File: src/rtl/cp0_pkg.sv
// CP0 register numbers, ExcCode values, field positions and sequencer states
// shared by the exception controller and its priority encoder.
package cp0_pkg;

  localparam logic [4:0] CP0_STATUS = 5'd12;
  localparam logic [4:0] CP0_CAUSE  = 5'd13;
  localparam logic [4:0] CP0_EPC    = 5'd14;

  localparam logic [4:0] EXC_INT = 5'd0;
  localparam logic [4:0] EXC_SYS = 5'd8;
  localparam logic [4:0] EXC_BP  = 5'd9;
  localparam logic [4:0] EXC_RI  = 5'd10;
  localparam logic [4:0] EXC_OV  = 5'd12;
  localparam logic [4:0] EXC_DZ  = 5'd13;

  localparam int ST_IE     = 0;
  localparam int ST_EXL    = 1;
  localparam int ST_IM_LO  = 8;
  localparam int CA_EXC_LO = 2;
  localparam int CA_IP_LO  = 10;

  typedef enum logic [1:0] {
    IDLE   = 2'd0,
    FLUSH  = 2'd1,
    VECTOR = 2'd2,
    RETURN = 2'd3
  } cp0_state_e;

endpackage

File: src/rtl/exc_prio_enc.sv
// Combinational trap arbiter: fixed-priority synchronous exceptions first,
// then any pending (already IE/EXL/IM-qualified) interrupt.
module exc_prio_enc
  import cp0_pkg::*;
#(
  parameter int INT_NUM = 6
) (
  input  logic               i_sys,
  input  logic               i_bp,
  input  logic               i_ri,
  input  logic               i_ov,
  input  logic               i_dz,
  input  logic [INT_NUM-1:0] i_int_pend,
  output logic               o_trap_req,
  output logic [4:0]         o_code
);

  always_comb begin
    o_trap_req = 1'b1;
    o_code     = EXC_INT;
    if (i_sys)            o_code = EXC_SYS;
    else if (i_bp)        o_code = EXC_BP;
    else if (i_ri)        o_code = EXC_RI;
    else if (i_ov)        o_code = EXC_OV;
    else if (i_dz)        o_code = EXC_DZ;
    else if (|i_int_pend) o_code = EXC_INT;
    else                  o_trap_req = 1'b0;
  end

endmodule

File: src/rtl/cp0_exc_ctrl.sv
// CP0 Status/Cause/EPC storage plus the trap/eret sequencer that flushes the
// pipeline and redirects fetch; only accepts events while IDLE.
module cp0_exc_ctrl
  import cp0_pkg::*;
#(
  parameter logic [31:0] HANDLER_ADDR = 32'h0000_F000,
  parameter int          INT_NUM      = 6
) (
  input  logic               clock,
  input  logic               reset,
  input  logic               exc_syscall,
  input  logic               exc_break,
  input  logic               exc_reserved,
  input  logic               exc_overflow,
  input  logic               exc_divzero,
  input  logic [INT_NUM-1:0] int_req,
  input  logic               eret,
  input  logic [31:0]        cur_pc,
  input  logic               mtc0,
  input  logic [4:0]         mfc0_mtc0_addr,
  input  logic [31:0]        mtc0_data,
  output logic [31:0]        cp0_rdata,
  output logic               busy,
  output logic               flush,
  output logic               redirect_valid,
  output logic [31:0]        redirect_pc,
  output logic [4:0]         exc_code
);

  cp0_state_e         r_state, w_state_nxt;
  logic               r_ie, r_exl;
  logic [INT_NUM-1:0] r_im, r_ip;
  logic [4:0]         r_exccode;
  logic [31:0]        r_epc;

  logic [INT_NUM-1:0] w_int_pend;
  logic               w_trap_req, w_idle, w_take_trap, w_take_eret, w_do_mtc0;
  logic [4:0]         w_code;
  logic [31:0]        w_status, w_cause;

  // Interrupts use the registered IP and are blocked inside a handler (EXL).
  assign w_int_pend = (r_ie && !r_exl) ? (r_ip & r_im) : '0;

  exc_prio_enc #(.INT_NUM(INT_NUM)) u_prio (
    .i_sys      (exc_syscall),
    .i_bp       (exc_break),
    .i_ri       (exc_reserved),
    .i_ov       (exc_overflow),
    .i_dz       (exc_divzero),
    .i_int_pend (w_int_pend),
    .o_trap_req (w_trap_req),
    .o_code     (w_code)
  );

  assign w_idle      = (r_state == IDLE);
  assign w_take_trap = w_idle && w_trap_req;
  assign w_take_eret = w_idle && !w_trap_req && eret;
  assign w_do_mtc0   = w_idle && !w_trap_req && !eret && mtc0;

  always_comb begin
    w_status                        = '0;
    w_status[ST_IE]                 = r_ie;
    w_status[ST_EXL]                = r_exl;
    w_status[ST_IM_LO +: INT_NUM]   = r_im;
    w_cause                         = '0;
    w_cause[CA_EXC_LO +: 5]         = r_exccode;
    w_cause[CA_IP_LO +: INT_NUM]    = r_ip;
  end

  always_comb begin
    case (mfc0_mtc0_addr)
      CP0_STATUS: cp0_rdata = w_status;
      CP0_CAUSE:  cp0_rdata = w_cause;
      CP0_EPC:    cp0_rdata = r_epc;
      default:    cp0_rdata = '0;
    endcase
  end

  assign exc_code = r_exccode;

  always_ff @(posedge clock or negedge reset) begin
    if (!reset) r_state <= IDLE;
    else        r_state <= w_state_nxt;
  end

  always_comb begin
    w_state_nxt    = r_state;
    busy           = 1'b1;
    flush          = 1'b0;
    redirect_valid = 1'b0;
    redirect_pc    = '0;
    case (r_state)
      IDLE: begin
        busy = 1'b0;
        if (w_take_trap)      w_state_nxt = FLUSH;
        else if (w_take_eret) w_state_nxt = RETURN;
      end
      FLUSH: begin
        flush       = 1'b1;
        w_state_nxt = VECTOR;
      end
      VECTOR: begin
        redirect_valid = 1'b1;
        redirect_pc    = HANDLER_ADDR;
        w_state_nxt    = IDLE;
      end
      RETURN: begin
        redirect_valid = 1'b1;
        redirect_pc    = r_epc;
        flush          = 1'b1;
        w_state_nxt    = IDLE;
      end
      default: w_state_nxt = IDLE;
    endcase
  end

  always_ff @(posedge clock or negedge reset) begin
    if (!reset) begin
      r_ie      <= 1'b0;
      r_exl     <= 1'b0;
      r_im      <= '0;
      r_ip      <= '0;
      r_exccode <= '0;
      r_epc     <= '0;
    end else begin
      r_ip <= int_req;
      if (w_take_trap) begin
        r_epc     <= cur_pc;
        r_exccode <= w_code;
        r_exl     <= 1'b1;
      end else if (w_take_eret) begin
        r_exl <= 1'b0;
      end else if (w_do_mtc0) begin
        case (mfc0_mtc0_addr)
          CP0_STATUS: begin
            r_ie  <= mtc0_data[ST_IE];
            r_exl <= mtc0_data[ST_EXL];
            r_im  <= mtc0_data[ST_IM_LO +: INT_NUM];
          end
          CP0_EPC: r_epc <= mtc0_data;
          default: ;
        endcase
      end
    end
  end

endmodule
File: config.mk
export PLATFORM = ihp-sg13g2
export DESIGN_NAME = cp0_exc_ctrl
export DESIGN_NICKNAME = d
export VERILOG_FILES = /design/src/rtl/cp0_pkg.sv /design/src/rtl/exc_prio_enc.sv /design/src/rtl/cp0_exc_ctrl.sv
export SDC_FILE = /design/constraint.sdc
export NUM_CORES = 1
export LEC_CHECK = 0
export ABC_AREA = 1
export ABC_CLOCK_PERIOD_IN_PS = 1400
export BUFFER_PORTS_ARGS = -buffer_cell sg13g2_buf_2
export CAP_MARGIN = 30
export CORE_MARGIN = 20
export CORE_UTILIZATION = 44
export DETAILED_ROUTE_END_ITERATION = 8
export PLACE_DENSITY_LB_ADDON = 0.15
export SLEW_MARGIN = 20
export SYNTH_ARGS = -nofsm -noshare
export SYNTH_HDL_FRONTEND = slang
export SYNTH_SLANG_ARGS = --single-unit
File: constraint.sdc
create_clock -name clock -period 1.4 [get_ports clock]
set_clock_uncertainty 0.15 [all_clocks]
set_input_delay 0.14 -clock clock [delete_from_list [all_inputs] [get_ports clock]]
set_output_delay 0.14 -clock clock [all_outputs]
set_load 0.01 [all_outputs]
[Word level (Yosys, flattened, before mapping)]
Index checks and enable logic that the tools add are counted.
Storage, ports and cells
  bits in writable memories: 0
  ROM bits: 0
  input bits: 84
  register bits: 53
  bits in latches: 0
  output and inout bits: 72
  memories: 0
Operators by class
  div/mod/pow operators: 0
  order comparisons: 0
  reduce and logical (&&, ||, !) cells: 20
  shift operators: 0
  equality and inequality tests: 8
  bitwise logic cells: 3
  multiply operators: 0
  mux-type cells: 28
  $add $sub $neg: 0
Operators by type and width (count)
  $mux W32: 4
  $pmux W32 S3: 1
  $pmux W32 S2: 1
  $mux W5: 4
  $eq A5 B4 Y1 const B: 3
  $mux W1: 13
  $and A6 B6 Y6: 1
  $logic_and A1 B1 Y1: 6
  $mux W6: 1
  $pmux W2 S3: 1
  $reduce_bool A3 Y1: 2
  $reduce_or A6 Y1: 1
  $eq A2 B2 Y1 const B: 2
  $mux W2: 2
  $mux W4: 1
  $reduce_and A4 Y1: 1
  $reduce_bool A2 Y1: 2
  $reduce_or A2 Y1: 2
  $logic_not A1 Y1: 3
  $ne A3 B1 Y1 const B: 1
  $reduce_and A3 Y1: 1
  $eq A2 B1 Y1 const B: 1
  $logic_not A2 Y1: 1
  $ne A2 B2 Y1 const B: 1
  other kinds (2): 3

[Logic depth before layout (Yosys ltp)]
Gate-level depths: netlist (run 1).
  word-level depth: 17
  mapped depth: 13
  depth with buffers taken out: 11

[By module]
Synthesis (run 1) repeated with hierarchy kept, for this count alone.
Second synthesis, totals
  cell total of the unflattened synthesis: 470
  area, all modules: 5871.3 µm²
By module, submodules not included
  cp0_exc_ctrl: times used 1, area each 5691.7 µm², cells an instance 448
  exc_prio_enc: times used 1, area each 179.6 µm², cells an instance 22

[Least setup slack after synthesis (run 1)]
Ideal clock, no wire load.
  kind: register to register
  from: reg r_state[0]
  to: reg r_epc[10]
  path buffers: 2
  arrival: 961 ps
  cell stages (with the launch flop): 10
  path slack: 171 ps
  path through: dfrbpq_1 > nor2_2 > inv_1 > nor2_1 > nand4_1 > buf_4 > nand2_2 > buf_8 > nand2_2 > nand2_2
Between the ends
  word-level cells in the longest chain between the ends: 6
  elaborated cells on any way between the ends: 11
Ends and longest elaborated chain
  start, declared: line cp0_exc_ctrl.sv:30  | cp0_state_e r_state, w_state_nxt;
  start signal, assigned: line cp0_exc_ctrl.sv:83  | else r_state <= w_state_nxt;
  $logic_not A2 Y1 *: line cp0_exc_ctrl.sv:55  | assign w_idle = (r_state == IDLE);
  $logic_and A1 B1 Y1: line cp0_exc_ctrl.sv:57, cp0_exc_ctrl.sv:58
  $logic_and A1 B1 Y1 (2 in series): line cp0_exc_ctrl.sv:58  | assign w_do_mtc0 = w_idle && !w_trap_req && !eret && mtc0;
  $reduce_bool A2 Y1 (no line)
  $reduce_and A3 Y1 (no line)
  end signal, assigned: line cp0_exc_ctrl.sv:128  | r_epc <= cur_pc;
  end signal, assigned: line cp0_exc_ctrl.sv:140  | CP0_EPC: r_epc <= mtc0_data;
  end, declared: line cp0_exc_ctrl.sv:34  | logic [31:0] r_epc;
Every way passes the cells marked *; elsewhere a longest branch is shown, timed or not.
A chain may end at the register's enable or synchronous reset.

[Worst setup path in the final report (run 1)]
  from: reg r_ip[0]
  to: reg r_epc[5]
Between the ends
  word-level cells in the longest chain between the ends: 15
  elaborated cells on any way between the ends: 20
Ends and longest elaborated chain
  start, declared: line cp0_exc_ctrl.sv:32  | logic [INT_NUM-1:0] r_im, r_ip;
  start signal, assigned: line cp0_exc_ctrl.sv:126  | r_ip <= int_req;
  $and A6 B6 Y6 *: line cp0_exc_ctrl.sv:42  | assign w_int_pend = (r_ie && !r_exl) ? (r_ip & r_im) : '0;
  $mux W6 *: line cp0_exc_ctrl.sv:42
  $reduce_or A6 Y1 *: line exc_prio_enc.sv:26  | else if (|i_int_pend) o_code = EXC_INT;
  $mux W1 *: line exc_prio_enc.sv:26
  $mux W1 *: line exc_prio_enc.sv:25  | else if (i_dz) o_code = EXC_DZ;
  $mux W1 *: line exc_prio_enc.sv:24  | else if (i_ov) o_code = EXC_OV;
  $mux W1 *: line exc_prio_enc.sv:23  | else if (i_ri) o_code = EXC_RI;
  $mux W1 *: line exc_prio_enc.sv:22  | else if (i_bp) o_code = EXC_BP;
  $mux W1 *: line exc_prio_enc.sv:21  | if (i_sys) o_code = EXC_SYS;
  $logic_not A1 Y1: line cp0_exc_ctrl.sv:57, cp0_exc_ctrl.sv:58
  $logic_and A1 B1 Y1: line cp0_exc_ctrl.sv:57, cp0_exc_ctrl.sv:58
  $logic_and A1 B1 Y1 (2 in series): line cp0_exc_ctrl.sv:58
  $reduce_bool A2 Y1 (no line)
  $reduce_and A3 Y1 (no line)
Marks and branches as above.

==> results of run 1 <==
[through the flow]
step / util / total power [uW] / setup slack [ns] / setup TNS (ns) / hold slack [ns]
2_1_floorplan: - / 4660 / 0.171 / 0 / 0.0222
3_3_place_gp: 0.584 / 5480 / 0.0224 / 0 / 0.0819
3_5_place_dp: 0.584 / 5570 / -0.0337 / -0.435 / 0.0824
4_1_cts: 0.624 / 6320 / 0.00950 / 0 / 0.000205
5_1_grt: 0.642 / 6870 / -0.0231 / -0.362 / 0.00159
6_report: 0.642 / 6490 / 0.0601 / 0 / 0.00468
[where the power goes]
group,internal [uW],switching [uW]
logic,1440,1530
clock network,246,331
registers,2760,190
[timing repair]
| action | CTS | global route |
|---|---|---|
| pin swaps | 0 | 14 |
| hold buffers | 18 | 1 |
| setup buffers | 1 | 7 |
| setup endpoints to repair | 20 | 87 |
| gates resized for setup | 7 | 42 |
| hold endpoints to repair | 18 | 1 |
[layer usage]
| layer | up-vias | track usage | part of all wire |
|---|---|---|---|
| Metal5 | - | 0 | 0 |
| Metal2 | 1516 | 0.222 | 0.56 |
| Metal3 | 46 | 0.133 | 0.43 |
| Metal4 | 0 | 0 | 0.012 |
| Metal1 | 1927 | - | - |
[cell usage after synthesis (all sizes together)]
| master | n |
|---|---|
| nand2 | 139 |
| inv | 83 |
| o21ai | 58 |
| dfrbpq | 52 |
| nor2 | 50 |
| nand3 | 36 |
| buf | 27 |
| a21oi | 7 |
| nor2b | 7 |
| a22oi | 3 |
| nand4 | 2 |
| nor3 | 2 |
| and3 | 1 |
| nand3b | 1 |
| or2 | 1 |
| tielo | 1 |
[worst paths after layout]
path                              to  cells past startpoint  slack [ns]
setup / recovery            r_epc[5]                     13        0.06
min in group asynchronous  r_epc[23]                      2        0.35
hold / removal             r_epc[14]                      5       0.005
max in group asynchronous   r_epc[6]                      4        0.31
setup reg to reg            r_epc[5]                     13        0.06
hold reg to reg            r_epc[31]                      2        0.16
[registers in the layout, summed over array words and instances (netlist names)]
name and flops:
exc_code 4, r_ie 1, r_im 6, r_ip 6, r_exl 1, r_epc 32
r_state 2
[cell type report]
cell class,instances,area share
clock buffers,9,0.0154
tie cells,1,0.000854
inverters,83,0.0547
clock inverters,4,0.00256
multi-input cells,307,0.322
repair buffers,241,0.303
flip-flops and latches,52,0.302
[tightest hold or removal path, delay by kind of cell]
family / cells / cell delay, ns
simple gates: 3 / 0.10
compound gates: 1 / 0.05
buf+inv: 1 / 0.06
[logic make-up after synthesis]
family / count (synthesis)
AO/OA/AOI/OAI: 68
buffers and inverters: 110
flip-flops: 52
other: 1
AND/OR/NAND/NOR: 239
==> flow_summary.json, run 1 <==
{
  "status": "complete, no violations",
  "synth_top_cell_by_area": "dfrbpq_1",
  "start_kind": "register",
  "crit_path_top_delay_cell": "dfrbpq_2",
  "cts_num_sinks": 52,
  "clkTransAtPathRegs_ns": 0.05,
  "dpl-instance-area_um2": 7730,
  "vias": 3489,
  "hold_class": "input port to register",
  "via_per_inst": 5.01,
  "drt_iter0_drc": 153,
  "synth_comb_area_leader": "simple AND/OR/NAND/NOR gates",
  "antenna_found_initial": 0,
  "cts_buffer_depth": 2,
  "ys_seq_elements": 52,
  "timing.final.crit_period_ns": 1.34,
  "stdcell_count": 697,
  "endpoint_kind": "register",
  "synth_cells": 470,
  "grt_pass1_vias": 3621,
  "synthesis.nets": 554,
  "cp.required_ns": 1.37,
  "gp_congestion": 0.582,
  "relSlewSlack": 0.903,
  "synth_compound_area_frac": 0.104,
  "worst_pin_slew_ns": 0.242,
  "core_region_area_um2": 13200,
  "rows": 30,
  "cts_buffers": 9,
  "cts_tree": "built",
  "wl_um": 16000,
  "worstReg2RegStart": "r_ip[0]",
  "drtPass1Iterations": 4,
  "slew_violations": 0,
  "dp.cells": 657,
  "avgSynthCellArea_um2": 12.9,
  "synthSimpleGateAreaFrac": 0.343,
  "n_tap_cell": 0,
  "wl_metal2_um": 8870,
  "dpl.hpwl_um": 13200,
  "multiInputGateArea_um2": 2740,
  "holdCritStartpoint": "mtc0_data[14]",
  "syn2layout_area_growth_pct": 40.6,
  "finalSetupViolations": 0,
  "h-tree-depth": 3,
  "cp_max_fo": 8,
  "drcViolationCount": 0,
  "critPathKind": "register to register",
  "path_delay_family": "simple AND/OR/NAND/NOR gates",
  "synth_top_area_frac": 0.422,
  "rsz0062_at_grt": "true",
  "ys_warn_count": 1,
  "seq_area_um2": 2560,
  "worstPathArrival_ns": 1.31,
  "insertedDiodeCount": 0,
  "cpPeakStageDelay_ns": 0.20,
  "total_leakage_power_uw": 0.358,
  "final_cell_mix": "buf_2 (172), inv_1 (82), nand2_1 (70), nand2_2 (69), o21ai_1 (58)",
  "stdcell_area_um2": 8500,
  "cp-startpoint": "r_ip[0]",
  "cellPowerDensity_nw_per_um2": 764,
  "drv_fanout": 0,
  "postRouteAntennaNets": 0,
  "grt_overflow": 0,
  "synth_cell_types": 25,
  "ir_worst_vdd_uv": 13000,
  "crit_top_cell": "nand2_2",
  "final_common_cell": "buf_2",
  "nFillCells": 713,
  "synth-xor-area-share": 0,
  "route.metal3.wl_um": 6920,
  "numPortBuffers": 154,
  "grt_usage": 0.0861,
  "netlist_top_cells_area": "dfrbpq_1 (42%), nand2_2 (11%), nand2_1 (9.1%), o21ai_1 (8.7%), inv_1 (7.1%)",
  "grt_pass1_wl_um": 23900,
  "path_buf_inv": 3,
  "final_nets": 779,
  "period_share": 0.957,
  "die_area_um2": 24700,
  "ios": 156,
  "cap_violations": 0,
  "ys_seq_area_frac": 0.422,
  "die_y_um": 157,
  "start_util": 0.457,
  "worstSkewPairLatency_ns": 0.23,
  "path_cells": "nand2_1 -> nand2_2 -> nor2_2 -> nand2_2 -> nand2_1 -> nand2_2 -> nand2_2 -> buf_8 -> buf_8 -> buf_8 -> o21ai_1 -> nand2_2 -> nand2_2",
  "cts.root.buffer_cell": "buf_4",
  "synth.cell_area_um2": 6040,
  "dr_wl_metal4_um": 187,
  "routedWlPerCell_um": 22.9,
  "fp.dieW_um": 157,
  "max_freq_mhz": 746,
  "hold_viol": 0,
  "grt_max_degree": 9,
  "layout-drive-gt1-share": 0.422,
  "synthMuxAreaShare": 0
}
Note: power is estimated with default switching activity, not from simulation.
==> inputs of run 2 (changes only) <==
--- a/config.mk
+++ b/config.mk
@@ -11,6 +11,7 @@
 export CAP_MARGIN = 30
 export CORE_MARGIN = 20
 export CORE_UTILIZATION = 44
+export CTS_BUF_LIST = sg13g2_buf_2
 export DETAILED_ROUTE_END_ITERATION = 8
 export PLACE_DENSITY_LB_ADDON = 0.15
 export SLEW_MARGIN = 20
==> run 2 against run 1 <==
Global-route usage rose by 0.76 points. Total power decreased by 0.23%. Setup slack got worse by 0.019 ns. First-iteration DRC count stayed put. Non-clock buffer count up 56. Flip-flop and latch count is the same. Critical path type unchanged. Largest cell class is now non-clock buffers.
==> flow_summary.json, run 2 (same netlist as run 1, synthesis figures left out) <==
{
  "period_share": 0.970,
  "nFillCells": 626,
  "grt_pass1_vias": 3816,
  "dpl.hpwl_um": 13200,
  "rows": 30,
  "route.metal3.wl_um": 7100,
  "drcViolationCount": 0,
  "die_y_um": 157,
  "status": "complete, no violations",
  "clkTransAtPathRegs_ns": 0.08,
  "dp_slack_ns": -0.0337,
  "cts_buffers": 9,
  "grt_usage": 0.0937,
  "endpoint_kind": "register",
  "final_common_cell": "buf_2",
  "gp_congestion": 0.582,
  "dp.cells": 657,
  "max_freq_mhz": 736,
  "fp.dieW_um": 157,
  "relSlewSlack": 0.905,
  "finalSetupViolations": 0,
  "largest_reg_flops": 32,
  "worst_pin_slew_ns": 0.237,
  "cellPowerDensity_nw_per_um2": 689,
  "grt_overflow": 0,
  "top_register": "r_epc",
  "ios": 156,
  "critPathKind": "register to register",
  "cts_tree": "built",
  "vias": 3824,
  "cts.root.buffer_cell": "buf_2",
  "grt_max_degree": 9,
  "start_util": 0.457,
  "layout-drive-gt1-share": 0.396,
  "rsz0062_at_grt": "true",
  "wl_um": 17300,
  "n_tap_cell": 0,
  "numPortBuffers": 154,
  "dr_wl_metal4_um": 615,
  "dpl-instance-area_um2": 7730,
  "die_area_um2": 24700,
  "syn2layout_area_growth_pct": 55.6,
  "cap_violations": 0,
  "insertedDiodeCount": 0,
  "worstSkewPairLatency_ns": 0.26,
  "final_cell_mix": "buf_2 (174), inv_1 (81), nand2_2 (76), dlygate4sd3_1 (76), nand2_1 (63)",
  "grt_pass1_wl_um": 25900,
  "drt_iter0_drc": 153,
  "total_leakage_power_uw": 0.326,
  "core_region_area_um2": 13200,
  "worstPathArrival_ns": 1.36,
  "postRouteAntennaNets": 0,
  "antenna_found_initial": 0,
  "h-tree-depth": 3,
  "ir_worst_vdd_uv": 13000,
  "start_kind": "register",
  "timing.final.crit_period_ns": 1.36,
  "wl_metal2_um": 9610,
  "postLayoutCoreUtil": 0.711,
  "drtPass1Iterations": 4,
  "stdcell_area_um2": 9400,
  "cts_buffer_depth": 2,
  "via_per_inst": 5.08,
  "cp_max_fo": 8,
  "routedWlPerCell_um": 23.0,
  "setup_ws_ns": 0.0414,
  "largestRegisters": "r_epc (32), r_im (6), r_ip (6)",
  "final_nets": 835,
  "hold_class": "input port to register",
  "slew_violations": 0,
  "stdcell_count": 753,
  "tns_ns": 0,
  "cp.required_ns": 1.40,
  "cts_num_sinks": 52,
  "hold_viol": 0,
  "drv_fanout": 0
}
run 2: cell types whose count changed in the layout (fill, tap and decap cells not counted), sizes merged:
cell | before | now
dlygate4sd3 | 19 | 76
buf | 231 | 230
run 2: report_power, final:
| group | internal (uW) | total (uW) | switching [uW] |
|---|---|---|---|
| Combinational | 1530 | 3090 | 1560 |
| Sequential | 2740 | 2940 | 198 |
| Clock | 137 | 454 | 317 |
| Total | 4400 | 6480 | 2070 |
run 2: worst paths after layout:
check                                from          end  slack (ns)  cells after the start
worst max-delay path              r_im[3]     r_epc[2]        0.04                     13
worst min-delay path            exc_break  exc_code[2]        0.04                      5
worst max register to register    r_im[3]     r_epc[2]        0.04                     13
worst min register to register    r_im[2]      r_im[2]        0.17                      2
max in group asynchronous           reset     r_epc[8]        0.36                      4
min in group asynchronous           reset    r_epc[23]        0.32                      2
run 2: metal layers:
layer / up-vias / GRT usage / part of all wire
Metal3: 104 / 0.134 / 0.41
Metal4: 0 / 0 / 0.035
Metal2: 1683 / 0.256 / 0.55
Metal5: - / 0 / 0
Metal1: 2037 / - / -
run 2: metrics by stage:
step / power (uW) / hold slack (ns)
finish: 6480 / 0.0428
global route: 6840 / 0.0420
CTS: 6270 / 0.00340
detailed placement: 5570 / 0.0824
global placement: 5480 / 0.0819
floorplan: 4660 / 0.0222
run 2: what timing repair did:
item	4_1_cts	5_1_grt
gates cloned	0	0
endpoints found under the hold margin	51	3
resized for setup	9	48
hold buffers	73	3
setup buffers	1	7
setup endpoints to repair	45	87
pin swaps	0	17
run 2: final cells by class:
type,count,area [um^2],share of cell area
timing repair buffer,297,3500,0.372
multi-input combinational,307,2760,0.294
sequential,52,2570,0.273
inverter,83,466,0.0496
clock buffer,9,81.6,0.00868
clock inverter,4,21.8,0.00232
tie,1,7.26,0.000772
run 2: worst max-delay path, stage by stage, from the launching register on:
cell,delay [ns]
dfrbpq_2,0.23
nand2_2,0.06
nand2_2,0.05
nor2_2,0.04
nand2_2,0.04
nand2_1,0.06
nand2_2,0.05
nand2_2,0.05
buf_8,0.10
buf_8,0.09
buf_8,0.08
o21ai_1,0.14
nand2_2,0.09
nand2_2,0.03
==> inputs of run 3 (changes only) <==
--- a/config.mk
+++ b/config.mk
@@ -13,7 +13,7 @@
 export CORE_UTILIZATION = 44
 export CTS_BUF_LIST = sg13g2_buf_2
 export DETAILED_ROUTE_END_ITERATION = 8
-export PLACE_DENSITY_LB_ADDON = 0.15
+export PLACE_DENSITY = 0.84
 export SLEW_MARGIN = 20
 export SYNTH_ARGS = -nofsm -noshare
 export SYNTH_HDL_FRONTEND = slang
==> run 3 against run 2 <==
Critical endpoint is now r_epc[24]. Cell count rose by 2.7%. Combinational power grew 9.4%. Via count is 7.3% higher. The flow now finishes with violations (setup timing). Setup slack lost 0.057 ns. First-iteration DRC count is 97% higher. Utilization grew 1.8 points. Critical path depth grew 1. Non-clock buffer count rose by 20. Routed wire length is 9.1% higher. Clock power about the same. Highest routed layer unchanged. Sequential share of layout area down 0.64 points. Die area stayed put.
==> flow_summary.json, run 3 (same netlist as run 1, synthesis figures left out) <==
{
  "status": "finished with violations",
  "violations": "setup timing",
  "cts_buffers": 9,
  "postRouteAntennaNets": 0,
  "worstReg2RegStart": "r_im[4]",
  "worst_r2r_path_depth": 14,
  "wl_metal2_um": 10200,
  "cts_buffer_depth": 2,
  "hold_path_depth": 5,
  "rsz0062_at_grt": "true",
  "final_nets": 855,
  "postLayoutCoreUtil": 0.729,
  "multiInputGateArea_um2": 2770,
  "max_freq_mhz": 706,
  "final_common_cell": "buf_2",
  "die_area_um2": 24700,
  "slew_violations": 0,
  "dr_wl_metal4_um": 1350,
  "numPortBuffers": 154,
  "period_share": 1.01,
  "cts_tree": "built",
  "seq_area_um2": 2570,
  "cellPowerDensity_nw_per_um2": 704,
  "holdCritStartpoint": "mtc0_data[5]",
  "core_region_area_um2": 13200,
  "path_buf_inv": 5,
  "hold_viol": 0,
  "die_y_um": 157,
  "drcViolationCount": 0,
  "vias": 4103,
  "path_cells": "nand2_2 -> nand2_2 -> nor2_2 -> nand2_2 -> nand2_2 -> nand2_2 -> nand2_2 -> buf_8 -> buf_16 -> buf_16 -> buf_16 -> buf_1 -> nand3_1 -> nand2_2",
  "grt_usage": 0.0970,
  "endpoint_kind": "register",
  "critPathKind": "register to register",
  "largest_reg_flops": 32,
  "ir_worst_vdd_uv": 7720,
  "cap_violations": 0,
  "largestRegisters": "r_epc (32), r_im (6), r_ip (6)",
  "total_leakage_power_uw": 0.321,
  "drtPass1Iterations": 5,
  "worstSkewPairLatency_ns": 0.27,
  "clkTransAtPathRegs_ns": 0.08,
  "fp.dieW_um": 157,
  "dpl.hpwl_um": 13400,
  "start_kind": "register",
  "hold_end": "r_epc[5]",
  "path_delay_family": "simple AND/OR/NAND/NOR gates",
  "worstPathArrival_ns": 1.42,
  "route.metal3.wl_um": 7320,
  "ios": 156,
  "grt_pass1_vias": 3934,
  "cts_num_sinks": 52,
  "syn2layout_area_growth_pct": 59.5,
  "dp_slack_ns": -0.128,
  "h-tree-depth": 3,
  "nFillCells": 588,
  "cpPeakStageDelay_ns": 0.22,
  "relSlewSlack": 0.908,
  "n_tap_cell": 0,
  "routedWlPerCell_um": 24.5,
  "insertedDiodeCount": 0,
  "grt_pass1_wl_um": 26700,
  "crit_top_cell": "nand2_2",
  "top_register": "r_epc",
  "drv_fanout": 0,
  "cp.required_ns": 1.40,
  "timing.final.crit_period_ns": 1.42,
  "antenna_found_initial": 0,
  "rows": 30,
  "hold_class": "input port to register",
  "finalSetupViolations": 1,
  "gp_congestion": 0.578,
  "wl_um": 18900,
  "reg2reg_to": "r_epc[24]",
  "layout-drive-gt1-share": 0.398,
  "final_cell_mix": "buf_2 (177), inv_1 (81), nand2_2 (74), dlygate4sd3_1 (73), nand2_1 (65)",
  "cp_max_fo": 8,
  "r2r_slack_ns": -0.02,
  "via_per_inst": 5.31,
  "crit_path_top_delay_cell": "dfrbpq_2",
  "cts.root.buffer_cell": "buf_2",
  "grt_max_degree": 9,
  "grt_overflow": 0,
  "start_util": 0.457,
  "drt_iter0_drc": 301,
  "setup_ws_ns": -0.0157,
  "worst_pin_slew_ns": 0.232
}
## run 3: cell types whose count changed in the layout (fill, tap and decap cells not counted)
cell and change:
buf_1 +16, buf_4 +5, buf_8 -5, buf_16 +4, buf_2 +3, dlygate4sd3_1 -3
nor2_1 -3, nor2_2 +3, dfrbpq_1 -2, dfrbpq_2 +2, nand2_1 +2, nand2_2 -2
## run 3: final cells by class
class / instances / area share
Sequential cell: 52 / 0.267
Inverter: 83 / 0.0484
Tie cell: 1 / 0.000753
Timing Repair Buffer: 317 / 0.387
Multi-Input combinational cell: 307 / 0.287
Clock inverter: 4 / 0.00226
Clock buffer: 9 / 0.00847
## run 3: worst max-delay path by stage
stage	start	to	slack, ns	depth (start not counted)
global placement	r_im[0]	r_epc[3]	0.007	12
global route	r_im[4]	r_epc[24]	-0.09	14
detailed placement	r_im[0]	r_epc[25]	-0.13	14
floorplan	r_state[0]	r_epc[10]	0.17	9
CTS	r_im[0]	r_epc[14]	0.001	14
finish	r_im[4]	r_epc[24]	-0.02	14
## run 3: layer usage
layer / part of all wire / global-route usage / vias up
Metal5: 0 / 0 / -
Metal4: 0.071 / 0.0137 / 0
Metal3: 0.39 / 0.130 / 159
Metal2: 0.54 / 0.262 / 1866
Metal1: - / - / 2078
## run 3: through the flow
| step | area [um^2] | hold WS (ns) | instances | power [uW] | setup TNS (ns) |
|---|---|---|---|---|---|
| 2_1_floorplan | 6040 | 0.0222 | 470 | 4660 | 0 |
| 4_1_cts | 9190 | 0.000104 | 753 | 6380 | 0 |
| 6_report | 9640 | 0.0330 | 773 | 6790 | -0.0157 |
| 3_5_place_dp | 7790 | 0.0816 | 665 | 5610 | -0.977 |
| 3_3_place_gp | 7790 | 0.0821 | 664 | 5470 | 0 |
| 5_1_grt | 9640 | 0.00313 | 773 | 7150 | -1.04 |
## run 3: power breakdown
| group | internal [uW] | switching (uW) |
|---|---|---|
| clock | 137 | 315 |
| combinational | 1720 | 1650 |
| sequential | 2750 | 211 |
## run 3: what timing repair did
| item | in CTS | in global routing |
|---|---|---|
| setup buffers | 8 | 14 |
| setup endpoints to repair | 57 | 82 |
| hold buffers | 67 | 6 |
| pin swaps | 7 | 9 |
| endpoints found under the hold margin | 46 | 5 |
| gates cloned | 0 | 0 |
| gates resized for setup | 19 | 47 |
## run 3: worst min-delay path: stages
cell,delay [ns]
buf_2,0.06
nand2_1,0.03
o21ai_1,0.08
nand2_2,0.06
nand2_2,0.04
